<file path="config.mk">
export PLATFORM = ihp-sg13g2
export DESIGN_NAME = pong_game_core
export DESIGN_NICKNAME = d
export VERILOG_FILES = /design/src/rtl/pong_game_core.sv
export SDC_FILE = /design/constraint.sdc
export NUM_CORES = 1
export LEC_CHECK = 0
export BUFFER_PORTS_ARGS = -buffer_cell sg13g2_buf_1
export CELL_PAD_IN_SITES_DETAIL_PLACEMENT = 2
export CELL_PAD_IN_SITES_GLOBAL_PLACEMENT = 2
export CORE_UTILIZATION = 39
export CTS_BUF_LIST = sg13g2_buf_4 sg13g2_buf_8
export CTS_CLUSTER_DIAMETER = 50
export DETAILED_ROUTE_END_ITERATION = 8
export PLACE_DENSITY_LB_ADDON = 0.08
export SLEW_MARGIN = 5
export SYNTH_ARGS = -nofsm -noshare
export SYNTH_HDL_FRONTEND = slang
export SYNTH_SLANG_ARGS = --single-unit
</file>
<file path="constraint.sdc">
create_clock -name CLOCK_25 -period 3.07 [get_ports CLOCK_25]
set_input_delay 0.307 -clock CLOCK_25 [delete_from_list [all_inputs] [get_ports CLOCK_25]]
set_output_delay 0.307 -clock CLOCK_25 [all_outputs]
set_load 0.01 [all_outputs]
</file>
<file path="src/rtl/pong_game_core.sv">
// Pong game core: serve/play/point/game-over sequencing, ball physics, paddles and scoring.
// Optional PONG_SPEEDUP_EN: ball |dx| grows by one every four consecutive returns (max 6).
module pong_game_core #(
    parameter int unsigned FRAME_W      = 640,
    parameter int unsigned FRAME_H      = 480,
    parameter int unsigned PADDLE_H     = 64,
    parameter int unsigned PADDLE_X1    = 16,
    parameter int unsigned PADDLE_X2    = 620,
    parameter int unsigned BALL_SIZE    = 8,
    parameter int unsigned PADDLE_SPEED = 4,
    parameter int unsigned WIN_SCORE    = 7,
    parameter int unsigned SCORE_W      = 3
) (
    input  logic               CLOCK_25,
    input  logic               reset,
    input  logic               tick,
    input  logic               p1_up,
    input  logic               p1_down,
    input  logic               p2_up,
    input  logic               p2_down,
    input  logic               pause_btn,
    output logic [11:0]        ball_x,
    output logic [11:0]        ball_y,
    output logic [11:0]        p1_y,
    output logic [11:0]        p2_y,
    output logic [SCORE_W-1:0] score1,
    output logic [SCORE_W-1:0] score2,
    output logic [2:0]         state,
    output logic [1:0]         winner,
    output logic               point_pulse
);
    localparam int unsigned POS_W   = 12;
    localparam int unsigned WIDE_W  = POS_W + 1;
    localparam int unsigned ARITH_W = 14;

    localparam logic [POS_W-1:0]  BALL_X0 = POS_W'((FRAME_W - BALL_SIZE) / 2);
    localparam logic [POS_W-1:0]  BALL_Y0 = POS_W'((FRAME_H - BALL_SIZE) / 2);
    localparam logic [POS_W-1:0]  PAD_Y0  = POS_W'((FRAME_H - PADDLE_H) / 2);
    localparam logic [WIDE_W-1:0] PAD_MAX = WIDE_W'(FRAME_H - PADDLE_H);
    localparam logic [WIDE_W-1:0] PAD_SPD = WIDE_W'(PADDLE_SPEED);
    localparam logic [SCORE_W-1:0] WIN_V  = SCORE_W'(WIN_SCORE);

    localparam logic signed [ARITH_W-1:0] X1_S  = ARITH_W'(PADDLE_X1);
    localparam logic signed [ARITH_W-1:0] X2_S  = ARITH_W'(PADDLE_X2);
    localparam logic signed [ARITH_W-1:0] BS_S  = ARITH_W'(BALL_SIZE);
    localparam logic signed [ARITH_W-1:0] HB_S  = ARITH_W'(BALL_SIZE / 2);
    localparam logic signed [ARITH_W-1:0] FH_S  = ARITH_W'(FRAME_H);
    localparam logic signed [ARITH_W-1:0] PH_S  = ARITH_W'(PADDLE_H);
    localparam logic signed [ARITH_W-1:0] Q1_S  = ARITH_W'(PADDLE_H / 4);
    localparam logic signed [ARITH_W-1:0] Q2_S  = ARITH_W'(PADDLE_H / 2);
    localparam logic signed [ARITH_W-1:0] Q3_S  = ARITH_W'((PADDLE_H / 4) * 3);

    typedef enum logic [2:0] {
        PAUSED   = 3'd0,
        SERVE    = 3'd1,
        PLAY     = 3'd2,
        POINT    = 3'd3,
        GAMEOVER = 3'd4
    } state_t;

    state_t                cur, cur_n, resume, resume_n;
    logic [POS_W-1:0]      ball_x_n, ball_y_n, p1_y_n, p2_y_n, p1_mv, p2_mv;
    logic [SCORE_W-1:0]    score1_n, score2_n;
    logic [1:0]            winner_n;
    logic                  point_pulse_n;
    logic signed [3:0]     dx, dx_n, dy, dy_n, mag_s;
    logic                  server, server_n;
    logic [4:0]            cnt, cnt_n;
    logic [2:0]            mag;
    logic signed [ARITH_W-1:0] bx, by, nx, ny, dxs, dys, off;
    logic                  wall_top, wall_bot, hit_l, hit_r, miss;
`ifdef PONG_SPEEDUP_EN
    logic [2:0]            spd, spd_n;
    logic [1:0]            ret, ret_n;
`endif

    function automatic logic [POS_W-1:0] paddle_step(input logic [POS_W-1:0] y,
                                                     input logic up, input logic down);
        logic [WIDE_W-1:0] yw;
        logic [POS_W-1:0]  res;
        yw  = {1'b0, y};
        res = y;
        if (up)
            res = (yw >= PAD_SPD) ? POS_W'(yw - PAD_SPD) : '0;
        else if (down)
            res = (yw + PAD_SPD >= PAD_MAX) ? POS_W'(PAD_MAX) : POS_W'(yw + PAD_SPD);
        return res;
    endfunction

    function automatic logic [POS_W-1:0] attach(input logic [POS_W-1:0] py);
        return py + POS_W'(PADDLE_H / 2 - BALL_SIZE / 2);
    endfunction

    function automatic logic signed [3:0] abs4(input logic signed [3:0] v);
        return v[3] ? -v : v;
    endfunction

    always_ff @(posedge CLOCK_25) begin
        if (reset) cur <= PAUSED;
        else       cur <= cur_n;
    end

    // Next-state and datapath: pause is handled every cycle, game steps only on tick.
    always_comb begin
        cur_n         = cur;
        resume_n      = resume;
        ball_x_n      = ball_x;
        ball_y_n      = ball_y;
        p1_y_n        = p1_y;
        p2_y_n        = p2_y;
        score1_n      = score1;
        score2_n      = score2;
        winner_n      = winner;
        point_pulse_n = 1'b0;
        dx_n          = dx;
        dy_n          = dy;
        server_n      = server;
        cnt_n         = cnt;
        p1_mv         = paddle_step(p1_y, p1_up, p1_down);
        p2_mv         = paddle_step(p2_y, p2_up, p2_down);
        bx            = ARITH_W'(ball_x);
        by            = ARITH_W'(ball_y);
        dxs           = ARITH_W'(dx);
        dys           = ARITH_W'(dy);
        nx            = bx + dxs;
        ny            = by + dys;
        off           = '0;
        wall_top      = 1'b0;
        wall_bot      = 1'b0;
        hit_l         = 1'b0;
        hit_r         = 1'b0;
        miss          = 1'b0;
`ifdef PONG_SPEEDUP_EN
        spd_n         = spd;
        ret_n         = ret;
        mag           = (ret == 2'd3 && spd < 3'd6) ? spd + 3'd1 : spd;
`else
        mag           = 3'd2;
`endif
        mag_s         = $signed({1'b0, mag});

        case (cur)
            PAUSED: begin
                if (pause_btn) cur_n = resume;
            end
            SERVE, PLAY: begin
                if (pause_btn) begin
                    resume_n = cur;
                    cur_n    = PAUSED;
                end else if (tick) begin
                    p1_y_n = p1_mv;
                    p2_y_n = p2_mv;
                    if (cur == SERVE) begin
                        ball_x_n = BALL_X0;
                        ball_y_n = attach(server ? p2_y : p1_y);
                        dx_n     = server ? -4'sd2 : 4'sd2;
                        dy_n     = 4'sd0;
                        cur_n    = PLAY;
`ifdef PONG_SPEEDUP_EN
                        spd_n    = 3'd2;
                        ret_n    = 2'd0;
`endif
                    end else begin
                        if (dy[3] && by <= -dys) begin
                            wall_top = 1'b1;
                            ny       = '0;
                        end else if (!dy[3] && dy != 4'sd0 && by + BS_S >= FH_S - dys) begin
                            wall_bot = 1'b1;
                            ny       = FH_S - BS_S;
                        end
                        hit_l = dx[3] && bx > X1_S && nx <= X1_S;
                        hit_r = !dx[3] && dx != 4'sd0 && bx + BS_S < X2_S && nx + BS_S >= X2_S;
                        if (hit_l) begin
                            nx  = X1_S;
                            off = by + HB_S - ARITH_W'(p1_y);
                        end else if (hit_r) begin
                            nx  = X2_S - BS_S;
                            off = by + HB_S - ARITH_W'(p2_y);
                        end
                        miss = (hit_l || hit_r) && (off[ARITH_W-1] || off >= PH_S);
                        // Return: paddle quarter picks the new vertical speed.
                        if ((hit_l || hit_r) && !miss) begin
                            if (off < Q1_S)      dy_n = -4'sd2;
                            else if (off < Q2_S) dy_n = -4'sd1;
                            else if (off < Q3_S) dy_n = 4'sd1;
                            else                 dy_n = 4'sd2;
                            dx_n = hit_l ? mag_s : -mag_s;
`ifdef PONG_SPEEDUP_EN
                            spd_n = mag;
                            ret_n = ret + 2'd1;
`endif
                        end
                        if (wall_top)      dy_n = abs4(dy_n);
                        else if (wall_bot) dy_n = -abs4(dy_n);
                        ball_x_n = POS_W'(nx);
                        ball_y_n = POS_W'(ny);
                        if (miss) begin
                            point_pulse_n = 1'b1;
                            cur_n         = POINT;
                            cnt_n         = '0;
                            if (hit_l) begin
                                score2_n = score2 + SCORE_W'(1);
                                server_n = 1'b0;
                            end else begin
                                score1_n = score1 + SCORE_W'(1);
                                server_n = 1'b1;
                            end
                        end
                    end
                end
            end
            POINT: begin
                if (tick) begin
                    p1_y_n = p1_mv;
                    p2_y_n = p2_mv;
                    cnt_n  = cnt + 5'd1;
                    if (cnt == 5'd31) begin
                        cnt_n = '0;
                        if (score1 == WIN_V || score2 == WIN_V) begin
                            cur_n    = GAMEOVER;
                            winner_n = (score1 == WIN_V) ? 2'd1 : 2'd2;
                        end else begin
                            cur_n    = SERVE;
                            ball_x_n = BALL_X0;
                            ball_y_n = attach(server ? p2_y : p1_y);
                        end
                    end
                end
            end
            GAMEOVER: begin
                if (pause_btn) begin
                    score1_n = '0;
                    score2_n = '0;
                    winner_n = 2'd0;
                    server_n = 1'b0;
                    cur_n    = SERVE;
                    ball_x_n = BALL_X0;
                    ball_y_n = attach(p1_y);
                end
            end
            default: cur_n = PAUSED;
        endcase
    end

    always_ff @(posedge CLOCK_25) begin
        if (reset) begin
            resume      <= SERVE;
            ball_x      <= BALL_X0;
            ball_y      <= BALL_Y0;
            p1_y        <= PAD_Y0;
            p2_y        <= PAD_Y0;
            score1      <= '0;
            score2      <= '0;
            winner      <= 2'd0;
            point_pulse <= 1'b0;
            dx          <= 4'sd2;
            dy          <= 4'sd0;
            server      <= 1'b0;
            cnt         <= '0;
`ifdef PONG_SPEEDUP_EN
            spd         <= 3'd2;
            ret         <= 2'd0;
`endif
        end else begin
            resume      <= resume_n;
            ball_x      <= ball_x_n;
            ball_y      <= ball_y_n;
            p1_y        <= p1_y_n;
            p2_y        <= p2_y_n;
            score1      <= score1_n;
            score2      <= score2_n;
            winner      <= winner_n;
            point_pulse <= point_pulse_n;
            dx          <= dx_n;
            dy          <= dy_n;
            server      <= server_n;
            cnt         <= cnt_n;
`ifdef PONG_SPEEDUP_EN
            spd         <= spd_n;
            ret         <= ret_n;
`endif
        end
    end

    assign state = cur;
endmodule
</file>
==> run metrics, run 1 <==
outcome=finished with violations; failing checks=fanout limit; startpoint-to-endpoint class of the critical path=flip-flop to flip-flop; Final Critical Period=around 2.9 ns; number of antenna violations at the first check in global routing=0; Total Routing Usage GR=12.1%; most common flop cell mapped by yosys=sg13g2_dfrbpq_1; power per unit of standard cell area=around 180 nW/um^2; number of nets in the layout=between 1000 and 1500; Worst-path clk slew=roughly 0.03 ns; final weighted congestion in routability-driven placement=between 0.4 and 0.5; worst hold stages=2; f_max=0.350 GHz; core area=~37000 sq um; length in cells of the worst reg-to-reg path=17; initial core utilization=between 30% and 40%; Die W=between 200 and 250 um; routed length on Metal2=24500 um; worst setup path startpoint=ball_y[2]; max cap viols=0; I/O pins=68; total chip power=2.88 mW; Port Buf Inserts=62; share of final-layout standard cells stronger than drive strength 1=under 10%; clock tree from TritonCTS=built; max-slew violation total from the final report=0; worst setup skew after layout=between 0.01 and 0.015 ns; kind of launch point of the worst setup path=flip-flop; maximum level of the CTS H-tree=4; Metal4 routed WL=between 1500 and 2000 um; gr ovfl total=0; number of global-route vias before repair=between 9000 and 10000; DR vias/cell=a little under 7; Worst Tran Pin Value=between 0.4 and 0.5 ns; count of fill cells added during filler insertion=between 2000 and 3000; TritonCTS Buffers=17; Skew-Pair Late Insertion Delay=0.24 ns; number of max-fanout violations in the final report=1; cell at the root of the clock tree=sg13g2_buf_8; final antenna diode count=0; Crit Reg-Reg Startpoint=ball_y[2]; Worst Slack Setup Final=about 0.21 ns; Final Hold Vio Count=0; largest fanout of any net on the critical path=6; combined area of all synthesized cells=14800 sq um; length of routed Metal3 wiring=about 22000 um; number of design rule violations left after detail routing=0; most frequent cell after synthesis=sg13g2_o21ai_1; reg-to-reg slack, setup=between 0.2 and 0.25 ns; die height=between 200 and 250 um; Distinct cells, synth=36; leakage power summed over all cells=1330 nW; final clock period utilization by the worst path=about 93%; layout overhead on the synthesized area=9.01%; Detailed Route WL=48400 um; Avg WL per Cell=roughly 33 um; remaining antenna violation count after routing=0; data required time of the worst path=between 3 and 4 ns; floorplan die area=53000 sq um; DRT Pass-1 Iters=5; Finish-stage setup viols=0; half-perimeter wire length after placement=about 39000 um; # clock sinks=69; Clock Path Buffers=2; normalized max-slew margin=between 80 and 90%; area occupied by multi-input gates=roughly 10000 sq um; Post-Place Worst Slack=approximately 0.056 ns; Critical path destination=score2[0]; Reg2Reg Capture Point=score2[0]; critical path arrival=around 3.0 ns; pin count of the biggest net entering global routing=17; global-route wire length before repair=about 73000 um; Mapped Avg Cell Area=approximately 12 sq um; endpoint class of the critical path=flip-flop; number of vias in the routed layout=around 10000; standard-cell row count=slightly above 50; share of the yosys chip area belonging to registers=between 20% and 30%; top-area cell type share of the netlist area=22.8%; count of routing violations after the opening detailed-route iteration=between 500 and 600; Cells after Synth=1278; total area of sequential cells=between 3000 and 4000 sq um; warnings from Yosys=1; biggest area contributors in the synthesized netlist=sg13g2_dfrbpq_1 (23%), sg13g2_o21ai_1 (8.4%), sg13g2_a21oi_1 (7.1%); inserted tap cell count=0; worst supply voltage drop on vdd=roughly 3500 uV; largest area contributor in the synthesized netlist=sg13g2_dfrbpq_1; post-synthesis sequential element count=~70; path class of the lowest-slack min-delay path=flip-flop to flip-flop; commonest cells in the synthesized netlist=sg13g2_o21ai_1 (137), sg13g2_nand2_1 (119), sg13g2_nor2_1 (118)
[routing by layer]
metal   GRT usage, %  part of all wire, %
Metal3          20.0                   46
Metal4        0.0991                  3.2
Metal2          29.1                   51
Metal5             0                    0
[worst min path at each step]
stage	startpoint	endpoint	slack [ns]
2_1_floorplan	resume[2]	resume[2]	0.25
3_3_place_gp	resume[2]	resume[2]	0.27
3_5_place_dp	resume[2]	resume[2]	0.28
4_1_cts	resume[2]	resume[2]	0.29
5_1_grt	resume[2]	resume[2]	0.30
6_report	resume[2]	resume[2]	0.28
[stage by stage]
step	hold WS, ns	TNS (ns)	utilization (%)	area [sq um]	cells
floorplan	0.249	0	-	15400	1350
global placement	0.268	0	41.6	15600	1402
detailed placement	0.278	0	41.6	15600	1402
CTS	0.287	0	42.8	16000	1430
global route	0.303	-0.0585	43.2	16200	1444
finish	0.279	0	43.2	16200	1444
[state kept, by name (all words and copies together) (netlist names), 3 cells and up]
| signal | cells |
|---|---|
| resume | 3 |
| ball_y | 12 |
| cnt | 5 |
| score1 | 3 |
| p2_y | 10 |
| ball_x | 11 |
| p1_y | 10 |
| score2 | 3 |
| dy | 4 |
| state | 3 |
[kinds of logic (layout without fill, tap and decap cells)]
kind of cell / Yosys count / count (layout) / synth area share (%)
and+or+nand+nor: 580 / 580 / 34.7
other: 2 / 74 / 0.0978
AOI/OAI and AO/OA: 356 / 356 / 24.4
xor gates and xnor gates: 58 / 58 / 5.67
buffers and inverters: 193 / 287 / 9.96
DFF: 69 / 69 / 22.8
muxes: 20 / 20 / 2.44
[timing repair]
action / 4_1_cts / 5_1_grt
setup buffers: 0 / 14
endpoints found under the setup margin: 0 / 19
endpoints found under the hold margin: 0 / 0
gates resized for setup: 0 / 6
hold buffers: 0 / 0
[critical path, cell delays in order (launching register included)]
cell and delay [ns]:
sg13g2_dfrbpq_1 0.25, sg13g2_buf_1 0.16, sg13g2_nand2b_1 0.14, sg13g2_a221oi_1 0.25, sg13g2_a22oi_1 0.13, sg13g2_buf_2 0.12, sg13g2_buf_1 0.08, sg13g2_and4_1 0.11
sg13g2_nor4_2 0.18, sg13g2_mux2_1 0.20, sg13g2_a221oi_1 0.17, sg13g2_or2_2 0.19, sg13g2_and3_1 0.17, sg13g2_o21ai_1 0.17, sg13g2_buf_1 0.12, sg13g2_nand2_2 0.05
sg13g2_mux2_1 0.16, sg13g2_and2_1 0.07
[area by class of cell]
type | instances | share of cell area [%]
repair buffers | 206 | 9.38
tie cells | 74 | 3.32
flip-flops and latches | 69 | 20.9
inverters | 53 | 1.78
clock buffers | 17 | 2.48
multi-input cells | 1014 | 61.8
clock inverters | 11 | 0.370
[power breakdown]
part / internal [mW] / switching (mW) / total (mW)
clock network: 0.414 / 0.313 / 0.728
logic: 0.299 / 0.566 / 0.866
registers: 1.24 / 0.0429 / 1.28
total: 1.95 / 0.922 / 2.88
[cell usage in the layout (no fill, tap or decap), drive strengths merged, types with 32 or more instances in the layout]
master	instances
a221oi	42
nor2	118
tiehi	69
nand2	122
nor3	47
a22oi	32
o21ai	137
and2	40
nand4	34
inv	64
dfrbpq	69
xnor2	46
nand3	54
buf	223
nor2b	43
a21oi	118
Note: power is estimated with default switching activity, not from simulation.
==> inputs of run 2 (changes only) <==
--- a/config.mk
+++ b/config.mk
@@ -12,7 +12,7 @@
 export CTS_BUF_LIST = sg13g2_buf_4 sg13g2_buf_8
 export CTS_CLUSTER_DIAMETER = 50
 export DETAILED_ROUTE_END_ITERATION = 8
-export PLACE_DENSITY_LB_ADDON = 0.08
+export PLACE_DENSITY_LB_ADDON = 0.1
 export SLEW_MARGIN = 5
 export SYNTH_ARGS = -nofsm -noshare
 export SYNTH_HDL_FRONTEND = slang
==> run metrics, run 2 (synthesis results as in run 1) <==
Skew-Pair Late Insertion Delay=0.24 ns (about the same); number of global-route vias before repair=10200 (+2.5%); share of final-layout standard cells stronger than drive strength 1=2.28% (-0.42 points); Post-Place Worst Slack=0.108 ns (+0.0519 ns); Worst Tran Pin Value=0.426 ns (-0.00903 ns); Final Hold Slack=0.291 ns (+0.0117 ns); TritonCTS Buffers=17 (unchanged); placed cell count=1415 (+0.93%); Die W=230 um (unchanged); CP max stage delay=0.27 ns (+0.02 ns); worst supply voltage drop on vdd=3390 uV (-2.8%); critical path arrival=2.99 ns (about the same); final antenna diode count=0 (unchanged); number of cells in the finished layout apart from fillers=1449 (+0.35%); Final Instance Area=16200 sq um (+0.27%); data required time of the worst path=3.17 ns (-0.02 ns); largest register by flop count=ball_y; path class of the lowest-slack min-delay path=flip-flop to flip-flop; hold_buf cts=0 (unchanged); total chip power=2.88 mW (+0.20%); largest fanout of any net on the critical path=8 (+2); Final Hold Vio Count=0 (unchanged); number of antenna violations at the first check in global routing=0 (unchanged); inserted tap cell count=0 (unchanged); remaining antenna violation count after routing=0 (unchanged); global-route wire length before repair=72800 um (-0.35%); endpoint class of the critical path=flip-flop; Detailed Route WL=47400 um (-2.1%); startpoint-to-endpoint class of the critical path=flip-flop to flip-flop; top layer reached by signal wires=Metal5; DR vias/cell=6.60 (-2.0%); worst setup skew after layout=0.0130 ns (+0.00161 ns); leakage power summed over all cells=1330 nW (-0.34%); # clock sinks=69 (unchanged); number of design rule violations left after detail routing=0 (unchanged); Worst Slack Setup Final=0.185 ns (-0.0276 ns); core area=37500 sq um (unchanged); I/O pins=68 (unchanged); standard-cell row count=51 (unchanged); count of routing violations after the opening detailed-route iteration=549 (-2.1%); max-slew violation total from the final report=0 (unchanged); cell at the root of the clock tree=sg13g2_buf_8; failing checks=fanout limit; kind of launch point of the worst setup path=flip-flop; f_max=0.347 GHz (-0.96%); Fin Setup TNS=0 ns (unchanged); commonest non-fill, non-tap cell in the layout=sg13g2_buf_1; Finish-stage setup viols=0 (unchanged); count of fill cells added during filler insertion=2768 (+1.2%); Metal4 routed WL=1100 um (-28%); max cap viols=0 (unchanged); clock tree from TritonCTS=built; registers with the most flip-flops=ball_y x12, ball_x x11; layout overhead on the synthesized area=9.30%; Port Buf Inserts=62 (unchanged); Total Routing Usage GR=11.9% (-0.15 points); Critical Path, Cell by Cell=buf_1 -> nand4_1 -> buf_2 -> buf_1 -> nor3_2 -> xnor2_1 -> xnor2_1 -> or4_1 -> a221oi_1 -> or2_1 -> and2_1 -> a22oi_1 -> nand3b_1 -> a22oi_1 -> nand3_1; outcome=finished with violations; floorplan die area=53000 sq um (unchanged); die height=230 um (unchanged); normalized max-slew margin=83.0% (+0.36 points); Slowest cell on crit path=sg13g2_xnor2_1; number of nets in the layout=1448 (+0.35%); final weighted congestion in routability-driven placement=0.503 (+2.9%); max FFs per register=12 (unchanged); final clock period utilization by the worst path=94.0% (+0.90 points); most frequent cells in the layout=sg13g2_buf_1 (203), sg13g2_o21ai_1 (137), sg13g2_nand2_1 (119); pin count of the biggest net entering global routing=17 (unchanged); initial core utilization=39.6% (unchanged); routed length on Metal2=24000 um (-2.3%); length of routed Metal3 wiring=22200 um (-0.66%); number of vias in the routed layout=9557 (-1.7%); number of max-fanout violations in the final report=1 (unchanged); gr ovfl total=0 (unchanged); Clock Path Buffers=2 (unchanged); share of the core filled with cells in the final layout=43.3% (+0.12 points); Worst-path clk slew=0.03 ns (about the same); total placed instance area=15700 sq um (+0.71%); DRT Pass-1 Iters=5 (unchanged); power per unit of standard cell area=178 nW/um^2 (about the same); Final Critical Period=2.89 ns (+0.0276 ns); maximum level of the CTS H-tree=4 (unchanged); half-perimeter wire length after placement=38000 um (-1.9%); Avg WL per Cell=32.7 um (-2.4%)
-- run 2: timing repair --
item	in CTS	in global routing
gates resized for setup	0	2
setup endpoints to repair	0	17
setup buffers	0	6
-- run 2: cell type report --
type / count / area, sq um / share of cell area (%)
flip-flops and latches: 69 / 3380 / 20.8
clock inverters: 11 / 59.9 / 0.369
tie cells: 74 / 537 / 3.31
clock buffers: 17 / 401 / 2.47
repair buffers: 211 / 1570 / 9.70
inverters: 53 / 288 / 1.78
multi-input cells: 1014 / 9990 / 61.5
-- run 2: worst paths after layout --
path	slack, ns	startpoint	endpoint	depth (start not counted)
setup / recovery	0.18	ball_y[4]	dy[1]	15
setup reg to reg	0.18	ball_y[4]	dy[1]	15
hold reg to reg	0.29	resume[2]	resume[2]	2
hold / removal	0.29	resume[2]	resume[2]	2
-- run 2: power by group --
part           total (mW)  internal, mW  switching [mW]
clock network       0.738         0.414           0.322
logic               0.864         0.301           0.562
registers            1.28          1.24          0.0413
total                2.88          1.95           0.926
-- run 2: routing by layer --
metal	track usage, %	vias up
Metal1	-	4777
Metal2	28.4	4611
Metal3	19.9	165
Metal4	0.206	4
Metal5	0.106	-
-- run 2: critical path: cells and delay by family, from the launching register on --
| kind | cells | cell delay [ns] |
|---|---|---|
| simple gates | 7 | 1.15 |
| compound gates | 3 | 0.52 |
| buf+inv | 3 | 0.45 |
| xor+xnor | 2 | 0.40 |
| flops | 1 | 0.23 |
==> inputs of run 3 (changes only) <==
--- a/config.mk
+++ b/config.mk
@@ -13,6 +13,7 @@
 export CTS_CLUSTER_DIAMETER = 50
 export DETAILED_ROUTE_END_ITERATION = 8
 export PLACE_DENSITY_LB_ADDON = 0.1
+export RECOVER_POWER = 100
 export SLEW_MARGIN = 5
 export SYNTH_ARGS = -nofsm -noshare
 export SYNTH_HDL_FRONTEND = slang
==> run metrics, run 3 (synthesis results as in run 1) <==
Final Instance Area=16200 sq um (about the same); largest fanout of any net on the critical path=8 (unchanged); Fin Setup TNS=0 ns (unchanged); CP max stage delay=0.27 ns (about the same); number of global-route vias before repair=10200 (unchanged); combinational group share of total power=29.9% (about the same); remaining antenna violation count after routing=0 (unchanged); worst supply voltage drop on vdd=3400 uV (+0.19%); endpoint class of the critical path=flip-flop; most frequent cells in the layout=sg13g2_buf_1 (204), sg13g2_o21ai_1 (137), sg13g2_nand2_1 (120); worst setup skew after layout=0.0130 ns (-0.0000117 ns); power per unit of standard cell area=178 nW/um^2 (about the same); number of nets in the layout=1448 (unchanged); max cap viols=0 (unchanged); I/O pins=68 (unchanged); DR vias/cell=6.59 (-0.16%); count of fill cells added during filler insertion=2770 (+0.072%); total area of sequential cells=3380 sq um (unchanged); f_max=0.346 GHz (-0.25%); outcome=finished with violations; Detailed Route WL=47300 um (about the same); global-route wire length before repair=72800 um (unchanged); leakage power summed over all cells=1330 nW (about the same); Final Hold Slack=0.291 ns (+0.000102 ns); length of routed Metal3 wiring=22100 um (-0.19%); layout overhead on the synthesized area=9.26% (about the same); Critical Path, Cell by Cell=buf_1 -> nand4_1 -> buf_2 -> buf_1 -> nor3_2 -> xnor2_1 -> xnor2_1 -> or4_1 -> a221oi_1 -> or2_1 -> and2_1 -> a22oi_1 -> nand3b_1 -> a22oi_1 -> nand3_1; Clk network pwr share=25.6% (about the same); length in cells of the worst reg-to-reg path=15 (unchanged); worst hold stages=2 (unchanged); Total Routing Usage GR=11.9% (unchanged); share of final-layout standard cells stronger than drive strength 1=2.14% (-0.14 points); standard-cell row count=51 (unchanged); gr ovfl total=0 (unchanged); initial core utilization=39.6% (unchanged); placed cell count=1415 (unchanged); data required time of the worst path=3.18 ns (about the same); clock tree from TritonCTS=built; total placed instance area=15700 sq um (unchanged); sum of buffers and inverters on the critical path=3 (unchanged); Levels on crit path=15 (unchanged); Clock Path Buffers=2 (unchanged); sequential share of power=44.4% (about the same); floorplan die area=53000 sq um (unchanged); number of antenna violations at the first check in global routing=0 (unchanged); largest register by flop count=ball_y; max FFs per register=12 (unchanged); area occupied by multi-input gates=9980 sq um (about the same); Die W=230 um (unchanged); startpoint-to-endpoint class of the critical path=flip-flop to flip-flop; commonest non-fill, non-tap cell in the layout=sg13g2_buf_1; number of max-fanout violations in the final report=1 (unchanged); Slowest cell on crit path=sg13g2_xnor2_1; Internal Power=1.95 mW (about the same); routed length on Metal2=24100 um (+0.49%); critical path arrival=3.00 ns (about the same); pin count of the biggest net entering global routing=17 (unchanged); delay-heaviest family, CP=simple AND/OR/NAND/NOR gates; normalized max-slew margin=83.0% (about the same); number of vias in the routed layout=9542 (-0.16%); switching portion of total power=32.1% (about the same); number of design rule violations left after detail routing=0 (unchanged); TritonCTS Buffers=17 (unchanged); Metal4 routed WL=1010 um (-8.2%); max-slew violation total from the final report=0 (unchanged); kind of launch point of the worst setup path=flip-flop; core area=37500 sq um (unchanged); registers with the most flip-flops=ball_y x12, ball_x x11; Worst Tran Pin Value=0.426 ns (+0.0000315 ns); Final Hold Vio Count=0 (unchanged); final antenna diode count=0 (unchanged); Final Critical Period=2.89 ns (+0.00724 ns); cell at the root of the clock tree=sg13g2_buf_8; total chip power=2.88 mW (about the same); Finish-stage setup viols=0 (unchanged); half-perimeter wire length after placement=38000 um (unchanged); Switch Pwr=0.925 mW (about the same); count of routing violations after the opening detailed-route iteration=551 (+0.36%); number of cells in the finished layout apart from fillers=1449 (unchanged); Skew-Pair Late Insertion Delay=0.24 ns (about the same); failing checks=fanout limit; # clock sinks=69 (unchanged); DRT Pass-1 Iters=4 (-1); path class of the lowest-slack min-delay path=flip-flop to flip-flop; Avg WL per Cell=32.7 um (about the same); Port Buf Inserts=62 (unchanged); Worst-path clk slew=0.03 ns (about the same); die height=230 um (unchanged); final weighted congestion in routability-driven placement=0.503 (unchanged); inserted tap cell count=0 (unchanged); maximum level of the CTS H-tree=4 (unchanged); final clock period utilization by the worst path=94.2% (+0.24 points)
run 3: per-layer routing:
metal / vias to the layer above / global-route usage, % / share of wire [%]
Metal1: 4778 / - / -
Metal2: 4606 / 28.4 / 51
Metal4: 4 / 0.206 / 2.1
Metal3: 154 / 19.9 / 47
Metal5: - / 0.106 / 0.29
run 3: path summary, 6_finish.rpt:
path	startpoint	to	slack, ns
min reg2reg	resume[2]	resume[2]	0.29
min	resume[2]	resume[2]	0.29
max reg2reg	ball_y[4]	dy[1]	0.18
max	ball_y[4]	dy[1]	0.18
run 3: layout make-up:
type	count	share of cell area, %
tie	74	3.31
clock inverter	11	0.369
multi-input combinational	1014	61.5
inverter	53	1.78
sequential	69	20.8
timing repair buffer	211	9.70
clock buffer	17	2.47
run 3: metrics by stage:
stage | setup slack, ns | utilization [%]
after CTS | 0.0914 | 43.1
after global placement | 0.110 | 41.9
after detailed placement | 0.108 | 41.9
final | 0.178 | 43.3
after floorplan | 0.724 | -
after global routing | -0.00935 | 43.3
run 3: timing repair:
item / CTS / global route
setup endpoints to repair: 0 / 17
setup buffers: 0 / 6
gates resized for setup: 0 / 2
hold buffers: 0 / 0
run 3: worst reg2reg max path, delay by kind of cell (launching register included):
| family | cells | stage delay (ns) |
|---|---|---|
| XOR/XNOR | 2 | 0.40 |
| AND/OR/NAND/NOR | 7 | 1.15 |
| buffers and inverters | 3 | 0.46 |
| flip-flops | 1 | 0.23 |
| AO/OA/AOI/OAI | 3 | 0.52 |
run 3: power groups by stage:
stage          Sequential [mW]  Clock [mW]  Combinational [mW]
6_report                  1.28       0.738               0.862
3_3_place_gp              1.29           0               0.816
5_1_grt                   1.28       0.793               0.953
3_5_place_dp              1.29           0               0.835
2_1_floorplan             1.27           0               0.610
4_1_cts                   1.28       0.754               0.842
